`src/rtl/tmds_pkg.sv`:
```
// tmds_pkg: shared definitions for the TMDS/HDMI link encoder.
//   mode_e       - period-type encoding as carried on the mode input
//   CTRL_xx      - control-period symbols, indexed by {c1,c0}
//   VGB_*/DGB_*  - guard-band symbols
//   terc4()      - 4-bit to 10-bit TERC4 mapping for data islands
//   popcnt8()    - ones count of a byte
//   decode_mode()- folds the unused mode values 5-7 onto CTRL
package tmds_pkg;

   typedef enum logic [2:0] {
      MODE_CTRL  = 3'd0,
      MODE_VIDEO = 3'd1,
      MODE_VGB   = 3'd2,
      MODE_DATA  = 3'd3,
      MODE_DGB   = 3'd4
   } mode_e;

   localparam logic [9:0] CTRL_00 = 10'b1101010100;
   localparam logic [9:0] CTRL_01 = 10'b0010101011;
   localparam logic [9:0] CTRL_10 = 10'b0101010100;
   localparam logic [9:0] CTRL_11 = 10'b1010101011;

   localparam logic [9:0] VGB_RB  = 10'b1011001100;  // roles 0 and 2
   localparam logic [9:0] VGB_G   = 10'b0100110011;  // role 1
   localparam logic [9:0] DGB_GR  = 10'b0100110011;  // roles 1 and 2

   function automatic logic [9:0] terc4(input logic [3:0] d);
      logic [9:0] s;
      s = 10'b1010011100;
      case (d)
         4'h0: s = 10'b1010011100;
         4'h1: s = 10'b1001100011;
         4'h2: s = 10'b1011100100;
         4'h3: s = 10'b1011100010;
         4'h4: s = 10'b0101110001;
         4'h5: s = 10'b0100011110;
         4'h6: s = 10'b0110001110;
         4'h7: s = 10'b0100111100;
         4'h8: s = 10'b1011001100;
         4'h9: s = 10'b0100111001;
         4'hA: s = 10'b0110011100;
         4'hB: s = 10'b1011000111;
         4'hC: s = 10'b1010001110;
         4'hD: s = 10'b1001110001;
         4'hE: s = 10'b0101100011;
         4'hF: s = 10'b1011000011;
      endcase
      return s;
   endfunction

   function automatic logic [3:0] popcnt8(input logic [7:0] d);
      logic [3:0] n;
      n = '0;
      for (int unsigned i = 0; i < 8; i++) n = n + {3'b000, d[i]};
      return n;
   endfunction

   function automatic mode_e decode_mode(input logic [2:0] m);
      mode_e r;
      case (m)
         3'd1:    r = MODE_VIDEO;
         3'd2:    r = MODE_VGB;
         3'd3:    r = MODE_DATA;
         3'd4:    r = MODE_DGB;
         default: r = MODE_CTRL;
      endcase
      return r;
   endfunction

endpackage

```
`src/rtl/tmds_lane_enc.sv`:
```
// tmds_lane_enc: one TMDS lane, two pipeline stages.
//   Stage 1 registers the period type, the transition-minimised q_m[8:0]
//   and its ones count, plus the control/aux bits for non-video periods.
//   Stage 2 selects the output symbol and maintains the running disparity.
// Ports:
//   i_clk, i_rst (async, active high), i_ce (advance enable)
//   i_mode  period type (already folded to mode_e)
//   i_vd    video byte, i_cd control bits, i_aux TERC4 nibble
//   o_tmds  10-bit symbol, bit 0 first on the wire
module tmds_lane_enc
   import tmds_pkg::*;
#(
   parameter int unsigned ROLE  = 0,
   parameter int unsigned CNT_W = 5
) (
   input  logic       i_clk,
   input  logic       i_rst,
   input  logic       i_ce,
   input  mode_e      i_mode,
   input  logic [7:0] i_vd,
   input  logic [1:0] i_cd,
   input  logic [3:0] i_aux,
   output logic [9:0] o_tmds
);

   localparam logic signed [CNT_W-1:0] C_TWO   = CNT_W'(2);
   localparam logic signed [CNT_W-1:0] C_EIGHT = CNT_W'(8);

   function automatic logic [8:0] qm_encode(input logic [7:0] d);
      logic [8:0] q;
      logic [3:0] n;
      logic       use_xnor;
      n        = popcnt8(d);
      use_xnor = (n > 4'd4) || (n == 4'd4 && !d[0]);
      q        = '0;
      q[0]     = d[0];
      for (int unsigned k = 1; k < 8; k++)
         q[k] = use_xnor ? ~(q[k-1] ^ d[k]) : (q[k-1] ^ d[k]);
      q[8] = ~use_xnor;
      return q;
   endfunction

   // stage 1
   mode_e       r_mode;
   logic [8:0]  r_qm;
   logic [3:0]  r_n1;
   logic [1:0]  r_cd;
   logic [3:0]  r_aux;
   logic [8:0]  w_qm;

   assign w_qm = qm_encode(i_vd);

   always_ff @(posedge i_clk or posedge i_rst) begin
      if (i_rst) begin
         r_mode <= MODE_CTRL;
         r_qm   <= '0;
         r_n1   <= '0;
         r_cd   <= '0;
         r_aux  <= '0;
      end else if (i_ce) begin
         r_mode <= i_mode;
         r_qm   <= w_qm;
         r_n1   <= popcnt8(w_qm[7:0]);
         r_cd   <= i_cd;
         r_aux  <= i_aux;
      end
   end

   // stage 2
   logic [9:0]              r_tmds;
   logic signed [CNT_W-1:0] r_cnt;
   logic signed [CNT_W-1:0] w_diff;      // N1 - N0 of q_m[7:0]
   logic signed [CNT_W-1:0] w_cnt_nx;
   logic [9:0]              w_sym;

   always_comb begin
      w_diff   = ($signed({{(CNT_W-4){1'b0}}, r_n1}) <<< 1) - C_EIGHT;
      w_sym    = CTRL_00;
      w_cnt_nx = '0;
      case (r_mode)
         MODE_VIDEO: begin
            if (r_cnt == '0 || r_n1 == 4'd4) begin
               w_sym    = {~r_qm[8], r_qm[8], r_qm[8] ? r_qm[7:0] : ~r_qm[7:0]};
               w_cnt_nx = r_qm[8] ? r_cnt + w_diff : r_cnt - w_diff;
            // cnt is non-zero here, so its sign bit alone decides cnt>0 / cnt<0
            end else if ((!r_cnt[CNT_W-1] && r_n1 > 4'd4) ||
                         ( r_cnt[CNT_W-1] && r_n1 < 4'd4)) begin
               w_sym    = {1'b1, r_qm[8], ~r_qm[7:0]};
               w_cnt_nx = r_cnt - w_diff + (r_qm[8] ? C_TWO : '0);
            end else begin
               w_sym    = {1'b0, r_qm[8], r_qm[7:0]};
               w_cnt_nx = r_cnt + w_diff - (r_qm[8] ? '0 : C_TWO);
            end
         end
         MODE_VGB:  w_sym = (ROLE == 1) ? VGB_G : VGB_RB;
         MODE_DATA: w_sym = (ROLE == 0) ? terc4({r_aux[3:2], r_cd}) : terc4(r_aux);
         MODE_DGB:  w_sym = (ROLE == 0) ? terc4({2'b11, r_cd}) : DGB_GR;
         default: begin
            case (r_cd)
               2'b00: w_sym = CTRL_00;
               2'b01: w_sym = CTRL_01;
               2'b10: w_sym = CTRL_10;
               2'b11: w_sym = CTRL_11;
            endcase
         end
      endcase
   end

   always_ff @(posedge i_clk or posedge i_rst) begin
      if (i_rst) begin
         r_tmds <= CTRL_00;
         r_cnt  <= '0;
      end else if (i_ce) begin
         r_tmds <= w_sym;
         r_cnt  <= w_cnt_nx;
      end
   end

   assign o_tmds = r_tmds;

endmodule

```
`src/rtl/tmds_link_encoder.sv`:
```
// tmds_link_encoder: NUM_CH-lane TMDS/HDMI symbol encoder with a fixed
// two-stage pipeline and clock enable. Lane i takes role i mod 3
// (0 blue/sync, 1 green, 2 red).
// Ports:
//   clk, rst (async, active high), ce (pipeline advance)
//   mode       period type: 0 CTRL, 1 VIDEO, 2 VGB, 3 DATA, 4 DGB, 5-7 CTRL
//   vd/cd/aux  per-lane video byte, control pair, TERC4 nibble
//   tmds       per-lane 10-bit symbols, lane i at [10i+9:10i]
//   valid_out  set once two ce-qualified inputs have entered since reset
module tmds_link_encoder
   import tmds_pkg::*;
#(
   parameter int unsigned NUM_CH = 3,
   parameter int unsigned CNT_W  = 5
) (
   input  logic                  clk,
   input  logic                  rst,
   input  logic                  ce,
   input  logic [2:0]            mode,
   input  logic [8*NUM_CH-1:0]   vd,
   input  logic [2*NUM_CH-1:0]   cd,
   input  logic [4*NUM_CH-1:0]   aux,
   output logic [10*NUM_CH-1:0]  tmds,
   output logic                  valid_out
);

   mode_e      w_mode;
   logic [1:0] r_vld;

   assign w_mode = decode_mode(mode);

   always_ff @(posedge clk or posedge rst) begin
      if (rst)     r_vld <= '0;
      else if (ce) r_vld <= {r_vld[0], 1'b1};
   end

   assign valid_out = r_vld[1];

   for (genvar i = 0; i < NUM_CH; i++) begin : g_lane
      tmds_lane_enc #(
         .ROLE  (i % 3),
         .CNT_W (CNT_W)
      ) u_lane (
         .i_clk  (clk),
         .i_rst  (rst),
         .i_ce   (ce),
         .i_mode (w_mode),
         .i_vd   (vd[8*i +: 8]),
         .i_cd   (cd[2*i +: 2]),
         .i_aux  (aux[4*i +: 4]),
         .o_tmds (tmds[10*i +: 10])
      );
   end

endmodule

```
`config.mk`:
```
export PLATFORM = ihp-sg13g2
export DESIGN_NAME = tmds_link_encoder
export DESIGN_NICKNAME = d
export VERILOG_FILES = /design/src/rtl/tmds_pkg.sv /design/src/rtl/tmds_lane_enc.sv /design/src/rtl/tmds_link_encoder.sv
export SDC_FILE = /design/constraint.sdc
export NUM_CORES = 1
export LEC_CHECK = 0
export BUFFER_PORTS_ARGS = -buffer_cell sg13g2_buf_2
export CORE_ASPECT_RATIO = 1.2
export CORE_MARGIN = 22
export CORE_UTILIZATION = 63
export CTS_CLUSTER_SIZE = 6
export DETAILED_ROUTE_END_ITERATION = 8
export GPL_TIMING_DRIVEN = 0
export PLACE_DENSITY_LB_ADDON = 0.1
export SYNTH_ARGS = -nofsm -noshare
export SYNTH_HDL_FRONTEND = slang
export SYNTH_SLANG_ARGS = --single-unit
```
`constraint.sdc`:
```
create_clock -name clk -period 2.6 [get_ports clk]
set_input_delay 0.13 -clock clk [delete_from_list [all_inputs] [get_ports clk]]
set_output_delay 0.13 -clock clk [all_outputs]
set_load 0.02 [all_outputs]
```
==> results.md, run 1 <==
* Critical path class: in -> reg
* LEAKAGE at 591 nW
* Global route hottest layer: Metal2
* Die Wd at 197 um
* Proportion of layout cells with a drive suffix above 1 at 6.59%
* Setup TNS at 0 ns
* First-pass GRT wire length at 65500 um
* Routability-driven placement congestion ratio at 0.536
* Crit path capture type: flop
* Final period utilization at 89.5%
* Root Buffer Master: buf_8
* Total wire length at 40700 um
* Pins over their fanout limit at 1
* Rel. slew slack at 86.3%
* # port buffers at 59
* Synth Register Bits at 102
* Final setup viols at 0
* Cells after synthesis at 1394
* Top cells by area, synth: dfrbpq_1 (28%), xnor2_1 (9.4%), o21ai_1 (8.9%)
* Maximum number of pins on one net before global-route repair at 17
* R2R Setup Slk at 0.43 ns
* Antenna-violating nets left at 0
* Min cycle time layout at 2.33 ns
* Critical-path cell list: buf_4, buf_1, xnor2_1, xor2_1, xor2_1, buf_2, xnor2_1, a21o_1, nor4_1, o21ai_1, xnor2_1, a221oi_1, nand4_1, xnor2_1, mux2_1
* HPWL Detailed at 32300 um
* Global routing usage on Metal2 at 31.5%
* Pwr dens at 388 nW/um^2
* Reg clk slew, reported paths at 0.03 ns
* Syn avg cell area at 12.7 sq um
* CP max FO at 8
* Area growth, synth to finish at 13.5%
* CP max-delay cell: nand4_1
* Mapped cell area at 17700 sq um
* Fin. max-slew vios at 0
* DR WL/cell at 25.3 um
* Arr. time, crit path at 2.51 ns
* Final Hold Vio Count at 0
* Worst-skew pair later-pin latency at 0.31 ns
* Register area share after synthesis at 28.3%
* Slew @ Worst Pin at 0.344 ns
* Number of global-route vias before repair at 10200
* Clock skew at 0.00888 ns
* Initial DRC count at 713
* Global route overflow at 0
* F_max at 0.430 GHz
* Commonest non-fill, non-tap cell in the layout: buf_1
* H-tree depth at 4
* Chip height at 227 um
* Vias per cell at 6.61
* Status: finished, violations left
* Initial antenna violation count at 0
* Leading area contributor after synthesis: dfrbpq_1
* Net count of the mapped netlist at 1442
* Final Net Count at 1648
* Design Power at 7.78 mW
* CP Data Required Time at 2.79 ns
* Synthesis warning total at 1
* IO Count at 79
* Metal3 Track Usage GR at 18.4%
* Commonest cells after routing, fill and taps aside: buf_1 (223), o21ai_1 (174), a21oi_1 (142)
* DR vias at 10600
* Synth cell types at 35
* Die ar. at 44800 sq um
* Router iterations before antenna repair at 5
* Worst hold path type: in -> reg
* Maximum VDD drop at 8.81 mV
* Clock tree from TritonCTS: done
* Clock buffer depth at 2
* Failing checks: fanout limit
* Tap cell count at 0
* Core ar. at 27700 sq um
* Max Cap Viol at 0
* Crit path largest cell delay at 0.24 ns
* GR Util Metal4 at 1.18%
* ANT cells at 0
* Critical Path Start Type: input pin
* Most used cell, CP: xnor2_1
* # rows at 48
* Sink Count at 102
* CTS Buf Count at 17
* DRC errors left at 0
* GRT Util Overall at 12.3%
* Starting Density at 63.8%
* Area share of the largest cell type after synthesis at 28.3%
* RSZ-0062 raised after global routing: no
kinds of logic (layout without fill, tap and decap cells):
group / Yosys count / count (layout) / synth area share (%)
and+or+nand+nor: 466 / 466 / 22.7
AOI/OAI and AO/OA: 413 / 413 / 23.2
buffers and inverters: 219 / 433 / 8.67
xor gates and xnor gates: 142 / 142 / 11.7
DFF: 102 / 102 / 28.3
muxes: 52 / 52 / 5.46
per-stage QoR:
stage / hold WS (ns) / area (sq um) / instances / setup WS, ns / utilization, %
after detailed placement: 0.286 / 19000 / 1566 / -0.0372 / 68.7
after global placement: 0.282 / 18200 / 1453 / -0.212 / 65.7
after global routing: 0.000144 / 20100 / 1608 / 0.0930 / 72.4
final: 0.0244 / 20100 / 1608 / 0.274 / 72.4
after floorplan: 0.229 / 17700 / 1394 / 0.507 / -
after CTS: 0.00346 / 20000 / 1603 / 0.297 / 72.2
synthesized netlist by cell type:
| cell type | n |
|---|---|
| mux4_1 | 1 |
| nor3_1 | 36 |
| mux2_2 | 1 |
| mux2_1 | 50 |
| a221oi_1 | 36 |
| nor2_1 | 137 |
| nand4_1 | 15 |
| nor2b_1 | 14 |
| and4_1 | 4 |
| buf_2 | 12 |
| nand3_1 | 52 |
| nor2_2 | 3 |
| and3_1 | 8 |
| nand2_2 | 2 |
| or4_1 | 2 |
| nand2_1 | 106 |
| a21oi_1 | 142 |
| xnor2_1 | 114 |
| a21o_1 | 27 |
| nor4_2 | 2 |
| nor4_1 | 14 |
| inv_1 | 90 |
| or2_1 | 16 |
| buf_8 | 2 |
| xor2_1 | 28 |
| nor3_2 | 1 |
| buf_1 | 108 |
| o21ai_1 | 174 |
| or3_1 | 11 |
| nand2b_1 | 20 |
| a22oi_1 | 34 |
| dfrbpq_1 | 102 |
| and2_1 | 16 |
| buf_4 | 7 |
| nand3b_1 | 7 |
area by class of cell:
class                   instances  area (sq um)
multi-input cells            1073         11100
fillers                      1373          7640
flip-flops and latches        102          5000
repair buffers                187          1580
plain buffers                 129          1040
clock buffers                  17           749
inverters                      90           490
clock inverters                10          54.4
registers in the layout (all words and copies together), names as in the netlist:
signal	flops
g_lane.u_lane.o_tmds	30
g_lane.u_lane.r_qm	27
g_lane.u_lane.r_cnt	12
g_lane.u_lane.r_n1	12
g_lane.u_lane.r_aux	10
g_lane.u_lane.r_cd	6
g_lane.u_lane.r_mode	3
r_vld	2
final timing paths:
check	depth (start not counted)	endpoint	from
worst max-delay path	15	g_lane[1].u_lane.r_n1[1]	vd[8]
worst min-delay path	2	g_lane[0].u_lane.r_aux[2]	aux[2]
worst max register to register	14	g_lane[2].u_lane.o_tmds[5]	g_lane[2].u_lane.r_n1[0]
worst min register to register	2	g_lane[1].u_lane.o_tmds[6]	g_lane[1].u_lane.o_tmds[6]
max in group asynchronous	6	g_lane[1].u_lane.r_cd[1]	rst
min in group asynchronous	4	g_lane[0].u_lane.r_n1[0]	rst
routing by layer:
| layer | routed length, um | share of wire, % |
|---|---|---|
| Metal5 | 29 | 0.071 |
| Metal4 | 3240 | 7.9 |
| Metal3 | 17600 | 43 |
| Metal2 | 19900 | 49 |
power breakdown:
group | switching (mW) | internal (mW)
Clock | 0.483 | 0.934
Combinational | 2.14 | 1.48
Sequential | 0.130 | 2.61
repair_timing:
action | CTS | global route
endpoints found under the setup margin | 0 | 1
resized for setup | 0 | 0
endpoints found under the hold margin | 10 | 3
hold buffers | 10 | 3
setup buffers | 0 | 2
critical path, delay by kind of cell:
| kind | cells | cell delay [ns] |
|---|---|---|
| simple gates | 2 | 0.36 |
| xor+xnor | 6 | 1.02 |
| mux | 1 | 0.12 |
| compound gates | 3 | 0.52 |
| buf+inv | 3 | 0.38 |
Power figures use the tool's default switching activity.
==> run 2: changes to the inputs <==
--- a/config.mk
+++ b/config.mk
@@ -6,9 +6,11 @@
 export NUM_CORES = 1
 export LEC_CHECK = 0
 export BUFFER_PORTS_ARGS = -buffer_cell sg13g2_buf_2
+export CELL_PAD_IN_SITES_DETAIL_PLACEMENT = 1
+export CELL_PAD_IN_SITES_GLOBAL_PLACEMENT = 2
 export CORE_ASPECT_RATIO = 1.2
 export CORE_MARGIN = 22
-export CORE_UTILIZATION = 63
+export CORE_UTILIZATION = 39
 export CTS_CLUSTER_SIZE = 6
 export DETAILED_ROUTE_END_ITERATION = 8
 export GPL_TIMING_DRIVEN = 0
==> run 2 against run 1 <==
Effect of this change: die area increased by 47%; worst setup slack got worse by 0.086 ns; the flow still finishes with violations (fanout limit); non-clock buffer count increased by 4; clock-buffer cell count unchanged.
==> results.md, run 2 (synthesis results as in run 1) <==
* Clock skew at 0.0267 ns (was 0.00888 ns)
* Final Net Count at 1652 (was 1648)
* Core ar. at 44700 sq um (was 27700 sq um)
* Routed wl Metal3 at 21400 um (was 17600 um)
* Min-delay src: vd[21] (was aux[2])
* Maximum VDD drop at 9.85 mV (was 8.81 mV)
* GRT Util Overall at 9.77% (was 12.3%)
* DR WL/cell at 30.2 um (was 25.3 um)
* DRC errors left at 0 (unchanged)
* Crit path capture type: flop (unchanged)
* Clock tree from TritonCTS: done (unchanged)
* Pwr dens at 391 nW/um^2 (was 388 nW/um^2)
* Initial DRC count at 570 (was 713)
* Maximum number of pins on one net before global-route repair at 17 (unchanged)
* Metal4 WL post-DR at 1570 um (was 3240 um)
* Critical path destination: g_lane[0].u_lane.r_n1[3] (was g_lane[1].u_lane.r_n1[1])
* CP max FO at 8 (unchanged)
* Antenna-violating nets left at 0 (unchanged)
* FF-to-FF Start: g_lane[2].u_lane.r_n1[0] (unchanged)
* Tap cell count at 0 (unchanged)
* Proportion of layout cells with a drive suffix above 1 at 6.58% (was 6.59%)
* Reg clk slew, reported paths at 0.03 ns (about the same)
* Critical path class: in -> reg (unchanged)
* Path depth of the worst reg2reg path at 14 (unchanged)
* Reg-to-Reg End: g_lane[2].u_lane.o_tmds[1] (was g_lane[2].u_lane.o_tmds[5])
* H-tree depth at 4 (unchanged)
* Largest register FFs at 30 (unchanged)
* Crit. Startpoint: vd[0] (was vd[8])
* Final period utilization at 92.8% (was 89.5%)
* ANT cells at 0 (unchanged)
* HPWL Detailed at 39200 um (was 32300 um)
* Global route overflow at 0 (unchanged)
* CTS resizes at 0 (unchanged)
* Initial antenna violation count at 0 (unchanged)
* Clock buffer depth at 2 (unchanged)
* Pins over their fanout limit at 1 (unchanged)
* CP Data Required Time at 2.79 ns (about the same)
* Router iterations before antenna repair at 5 (unchanged)
* Rel. slew slack at 81.8% (was 86.3%)
* Worst-skew pair later-pin latency at 0.32 ns (was 0.31 ns)
* Slew @ Worst Pin at 0.457 ns (was 0.344 ns)
* Die ar. at 66000 sq um (was 44800 sq um)
* Root Buffer Master: buf_8 (unchanged)
* F_max at 0.415 GHz (was 0.430 GHz)
* Routability-driven placement congestion ratio at 0.513 (was 0.536)
* Area growth, synth to finish at 14.0% (was 13.5%)
* DR vias at 10500 (was 10600)
* Fin. max-slew vios at 0 (unchanged)
* IO Count at 79 (unchanged)
* First-pass GRT wire length at 75500 um (was 65500 um)
* Sink Count at 102 (unchanged)
* Failing checks: fanout limit (unchanged)
* LEAKAGE at 1480 nW (was 591 nW)
* Final Hold Vio Count at 0 (unchanged)
* Design Power at 7.87 mW (was 7.78 mW)
* RSZ-0062 raised after global routing: no (unchanged)
* Utilization after layout at 45.0% (was 72.4%)
* FILL cells at 3283 (was 1373)
* CTS Buf Count at 17 (unchanged)
* Max Cap Viol at 0 (unchanged)
* Final setup viols at 0 (unchanged)
* Number of global-route vias before repair at 10900 (was 10200)
* Starting Density at 39.5% (was 63.8%)
* Commonest non-fill, non-tap cell in the layout: buf_1 (unchanged)
* Die Wd at 238 um (was 197 um)
* Status: finished, violations left (unchanged)
* Worst hold path type: in -> reg (unchanged)
* Min cycle time layout at 2.41 ns (was 2.33 ns)
* # port buffers at 59 (unchanged)
* Critical Path Start Type: input pin (unchanged)
* Metal2 wire length at 25800 um (was 19900 um)
* # rows at 61 (was 48)
* Setup TNS at 0 ns (unchanged)
* Vias per cell at 6.51 (was 6.61)
* Arr. time, crit path at 2.60 ns (was 2.51 ns)
* Total wire length at 48700 um (was 40700 um)
* R2R Setup Slk at 0.35 ns (was 0.43 ns)
* Commonest cells after routing, fill and taps aside: buf_1 (221), o21ai_1 (174), a21oi_1 (142) (was buf_1 (223), o21ai_1 (174), a21oi_1 (142))
* Chip height at 277 um (was 227 um)
## run 2: worst max-delay path: stages
cell and delay (ns):
buf_8 0.05, buf_1 0.15, xnor2_1 0.21, xnor2_1 0.33
xor2_1 0.26, nor2_1 0.09, nor4_1 0.19, a21o_1 0.15
a21oi_1 0.07, buf_4 0.11, buf_1 0.17, o21ai_1 0.07
nand3_1 0.20, a21oi_1 0.16, nand3_1 0.17, o21ai_1 0.07
## run 2: repair_timing
action	CTS	global route
setup buffers	0	2
hold buffers	13	6
endpoints found under the hold margin	13	7
endpoints found under the setup margin	0	2
## run 2: area by class of cell
cell class | count | area, sq um | area share (%)
clock buffer | 17 | 749 | 3.72
timing repair buffer | 191 | 1670 | 8.27
buffer | 129 | 1040 | 5.17
clock inverter | 10 | 54.4 | 0.270
inverter | 90 | 490 | 2.43
sequential | 102 | 5000 | 24.8
multi-input combinational | 1073 | 11100 | 55.3
## run 2: worst min-delay path by stage
stage                                 end  cells past startpoint
3_5_place_dp   g_lane[0].u_lane.o_tmds[9]                      2
5_1_grt          g_lane[2].u_lane.r_n1[0]                      3
6_report         g_lane[2].u_lane.r_n1[0]                      3
4_1_cts         g_lane[2].u_lane.r_aux[1]                      2
2_1_floorplan   g_lane[0].u_lane.r_aux[3]                      2
3_3_place_gp   g_lane[0].u_lane.o_tmds[4]                      2
## run 2: stage by stage
stage          instances  hold slack [ns]  setup WS [ns]  area [sq um]
2_1_floorplan       1394            0.229          0.507         17700
3_3_place_gp        1453            0.282         -0.345         18200
3_5_place_dp        1564            0.287         -0.254         19000
4_1_cts             1604         0.000301         0.0796         20000
5_1_grt             1612           0.0349         0.0393         20100
6_report            1612            0.117          0.188         20100
## run 2: routing by layer
layer   track usage (%)  vias up  share of wire (%)
Metal1                -     5306                  -
Metal2             24.7     4974                 53
Metal3             15.2      215                 44
Metal4            0.206        2                3.2
Metal5                0        -              0.029
## run 2: report_power, final
part | switching, mW | internal [mW]
registers | 0.128 | 2.61
clock network | 0.506 | 0.936
logic | 2.21 | 1.48
==> run 3: changes to the inputs <==
--- a/config.mk
+++ b/config.mk
@@ -14,7 +14,9 @@
 export CTS_CLUSTER_SIZE = 6
 export DETAILED_ROUTE_END_ITERATION = 8
 export GPL_TIMING_DRIVEN = 0
+export MAX_ROUTING_LAYER = Metal4
 export PLACE_DENSITY_LB_ADDON = 0.1
 export SYNTH_ARGS = -nofsm -noshare
 export SYNTH_HDL_FRONTEND = slang
 export SYNTH_SLANG_ARGS = --single-unit
+export TNS_END_PERCENT = 100
==> run 3 against run 2 <==
Effect of this change: the flow still finishes with violations (fanout limit); clock skew down 0.023 ns; via count increased by 0.14%; core utilization is 0.15 points lower; final area down 0.32%; sequential cell count unchanged; global-route usage rose by 3.8 points; total power hardly changed; worst setup slack improved by 0.017 ns; non-clock buffer count fell by 4; critical endpoint unchanged; highest routed layer is now Metal4.
==> results.md, run 3 (synthesis results as in run 1) <==
* Reg clk slew, reported paths at 0.03 ns (about the same)
* DRC errors left at 0 (unchanged)
* ANT cells at 0 (unchanged)
* P_sw at 2.84 mW (about the same)
* Router iterations before antenna repair at 4 (was 5)
* Routability-driven placement congestion ratio at 0.636 (was 0.513)
* FILL cells at 3284 (was 3283)
* # port buffers at 59 (unchanged)
* Reg power frac at 34.8% (about the same)
* Final setup viols at 0 (unchanged)
* CP max-delay cell: xnor2_1 (unchanged)
* DR vias at 10500 (about the same)
* CP Data Required Time at 2.77 ns (was 2.79 ns)
* LEAKAGE at 1490 nW (was 1480 nW)
* Area growth, synth to finish at 13.6% (was 14.0%)
* Failing checks: fanout limit (unchanged)
* Tap cell count at 0 (unchanged)
* Largest register FFs at 30 (unchanged)
* Critical path class: in -> reg (unchanged)
* Clock share of power at 18.3% (about the same)
* Commonest cells after routing, fill and taps aside: buf_1 (221), o21ai_1 (174), a21oi_1 (142) (unchanged)
* Design Power at 7.87 mW (about the same)
* CP max FO at 8 (unchanged)
* Critical Path Start Type: input pin (unchanged)
* Maximum VDD drop at 9.85 mV (about the same)
* Utilization after layout at 44.9% (was 45.0%)
* Arr. time, crit path at 2.57 ns (was 2.60 ns)
* Clock tree from TritonCTS: done (unchanged)
* Commonest non-fill, non-tap cell in the layout: buf_1 (unchanged)
* Antenna-violating nets left at 0 (unchanged)
* Clock skew at 0.00366 ns (was 0.0267 ns)
* Total wire length at 48700 um (about the same)
* Starting Density at 39.5% (unchanged)
* Initial DRC count at 603 (was 570)
* Dpl ws at -0.254 ns (unchanged)
* Global route overflow at 0 (unchanged)
* Max Cap Viol at 0 (unchanged)
* Final Hold Vio Count at 0 (unchanged)
* Core ar. at 44700 sq um (unchanged)
* Maximum number of pins on one net before global-route repair at 17 (unchanged)
* Fin worst setup slack at 0.205 ns (was 0.188 ns)
* Fin. max-slew vios at 0 (unchanged)
* Number of global-route vias before repair at 11000 (was 10900)
* Placed cell area at 19000 sq um (unchanged)
* Min cycle time layout at 2.40 ns (was 2.41 ns)
* Die Wd at 238 um (unchanged)
* Initial antenna violation count at 0 (unchanged)
* Top Metal Used: Metal4 (was Metal5)
* Pins over their fanout limit at 1 (unchanged)
* Die ar. at 66000 sq um (unchanged)
* # rows at 61 (unchanged)
* Power Internal at 5.03 mW (about the same)
* H-tree depth at 4 (unchanged)
* Worst hold path type: in -> reg (unchanged)
* IO Count at 79 (unchanged)
* HPWL Detailed at 39200 um (unchanged)
* Final period utilization at 92.1% (was 92.8%)
* Buf/Inv on CP at 4 (unchanged)
* Routed wl Metal3 at 21500 um (was 21400 um)
* Net Sw Frac at 36.1% (about the same)
* Slew @ Worst Pin at 0.406 ns (was 0.457 ns)
* F_max at 0.417 GHz (was 0.415 GHz)
* DR WL/cell at 30.3 um (was 30.2 um)
* Vias per cell at 6.54 (was 6.51)
* Proportion of layout cells with a drive suffix above 1 at 6.59% (was 6.58%)
* Clock buffer depth at 2 (unchanged)
* CTS resizes at 0 (unchanged)
* Top cell family by delay on the critical path: XOR/XNOR gates (unchanged)
* Root Buffer Master: buf_8 (unchanged)
* Pwr dens at 392 nW/um^2 (was 391 nW/um^2)
* Metal2 wire length at 25400 um (was 25800 um)
* Comb power frac at 46.9% (about the same)
* Crit path largest cell delay at 0.34 ns (was 0.33 ns)
* Critical-path cell list: buf_8, buf_1, xnor2_1, xnor2_1, xor2_1, nor2_1, nor4_1, a21o_1, a21oi_1, buf_4, buf_1, o21ai_1, nand3_1, a21oi_1, nand3_1, o21ai_1 (unchanged)
* Metal4 WL post-DR at 1730 um (was 1570 um)
* Crit path capture type: flop (unchanged)
* CTS Buf Count at 17 (unchanged)
* Rel. slew slack at 83.8% (was 81.8%)
* GRT Util Overall at 13.6% (was 9.77%)
* First-pass GRT wire length at 75700 um (was 75500 um)
* Status: finished, violations left (unchanged)
* Design area at 20100 sq um (about the same)
* Final Net Count at 1648 (was 1652)
* Sink Count at 102 (unchanged)
* Chip height at 277 um (unchanged)
* Worst-skew pair later-pin latency at 0.31 ns (was 0.32 ns)
[run 3: cell types whose count changed in the layout (fill, tap and decap cells not counted), sizes merged]
cell	delta
dlygate4sd3	-4
[run 3: final timing paths]
| kind | cells past startpoint | start | slack (ns) | endpoint |
|---|---|---|---|---|
| max in group asynchronous | 6 | rst | 1.32 | g_lane[1].u_lane.r_qm[0] |
| min in group asynchronous | 3 | rst | 0.40 | g_lane[0].u_lane.o_tmds[3] |
| min | 2 | aux[7] | 0.02 | g_lane[1].u_lane.r_aux[3] |
| max | 16 | vd[0] | 0.20 | g_lane[0].u_lane.r_n1[3] |
| min reg2reg | 2 | g_lane[0].u_lane.o_tmds[9] | 0.29 | g_lane[0].u_lane.o_tmds[9] |
| max reg2reg | 14 | g_lane[2].u_lane.r_n1[0] | 0.33 | g_lane[2].u_lane.o_tmds[1] |
[run 3: per-stage QoR]
stage / instances / TNS (ns) / hold slack (ns)
2_1_floorplan: 1394 / 0 / 0.229
3_3_place_gp: 1453 / -30.67 / 0.282
3_5_place_dp: 1564 / -0.738 / 0.287
6_report: 1608 / 0 / 0.0220
4_1_cts: 1604 / 0 / 0.000301
5_1_grt: 1608 / -0.0104 / 0.00130
[run 3: final cells by class]
type	instances	area, sq um	area share, %
Clock buffer	17	749	3.73
Clock inverter	10	54.4	0.271
Sequential cell	102	5000	24.9
Buffer	129	1040	5.19
Timing Repair Buffer	187	1600	7.97
Inverter	90	490	2.44
Multi-Input combinational cell	1073	11100	55.5
[run 3: per-layer routing]
| metal | up-vias | track usage (%) |
|---|---|---|
| Metal1 | 5305 | - |
| Metal2 | 4958 | 24.6 |
| Metal3 | 249 | 15.3 |
| Metal4 | 0 | 0.345 |
| Metal5 | - | - |
[run 3: what timing repair did]
item	CTS	global route
setup endpoints to repair	0	2
setup buffers	0	2
hold buffers	13	2
hold endpoints to repair	13	2
[run 3: power by group through the flow]
| stage | clock network, mW | logic [mW] | registers, mW |
|---|---|---|---|
| final | 1.44 | 3.69 | 2.74 |
| after global placement | 0 | 3.46 | 2.77 |
| after floorplan | 0 | 2.66 | 2.76 |
| after detailed placement | 0 | 3.65 | 2.76 |
| after CTS | 1.47 | 3.69 | 2.74 |
| after global routing | 1.52 | 4.12 | 2.77 |
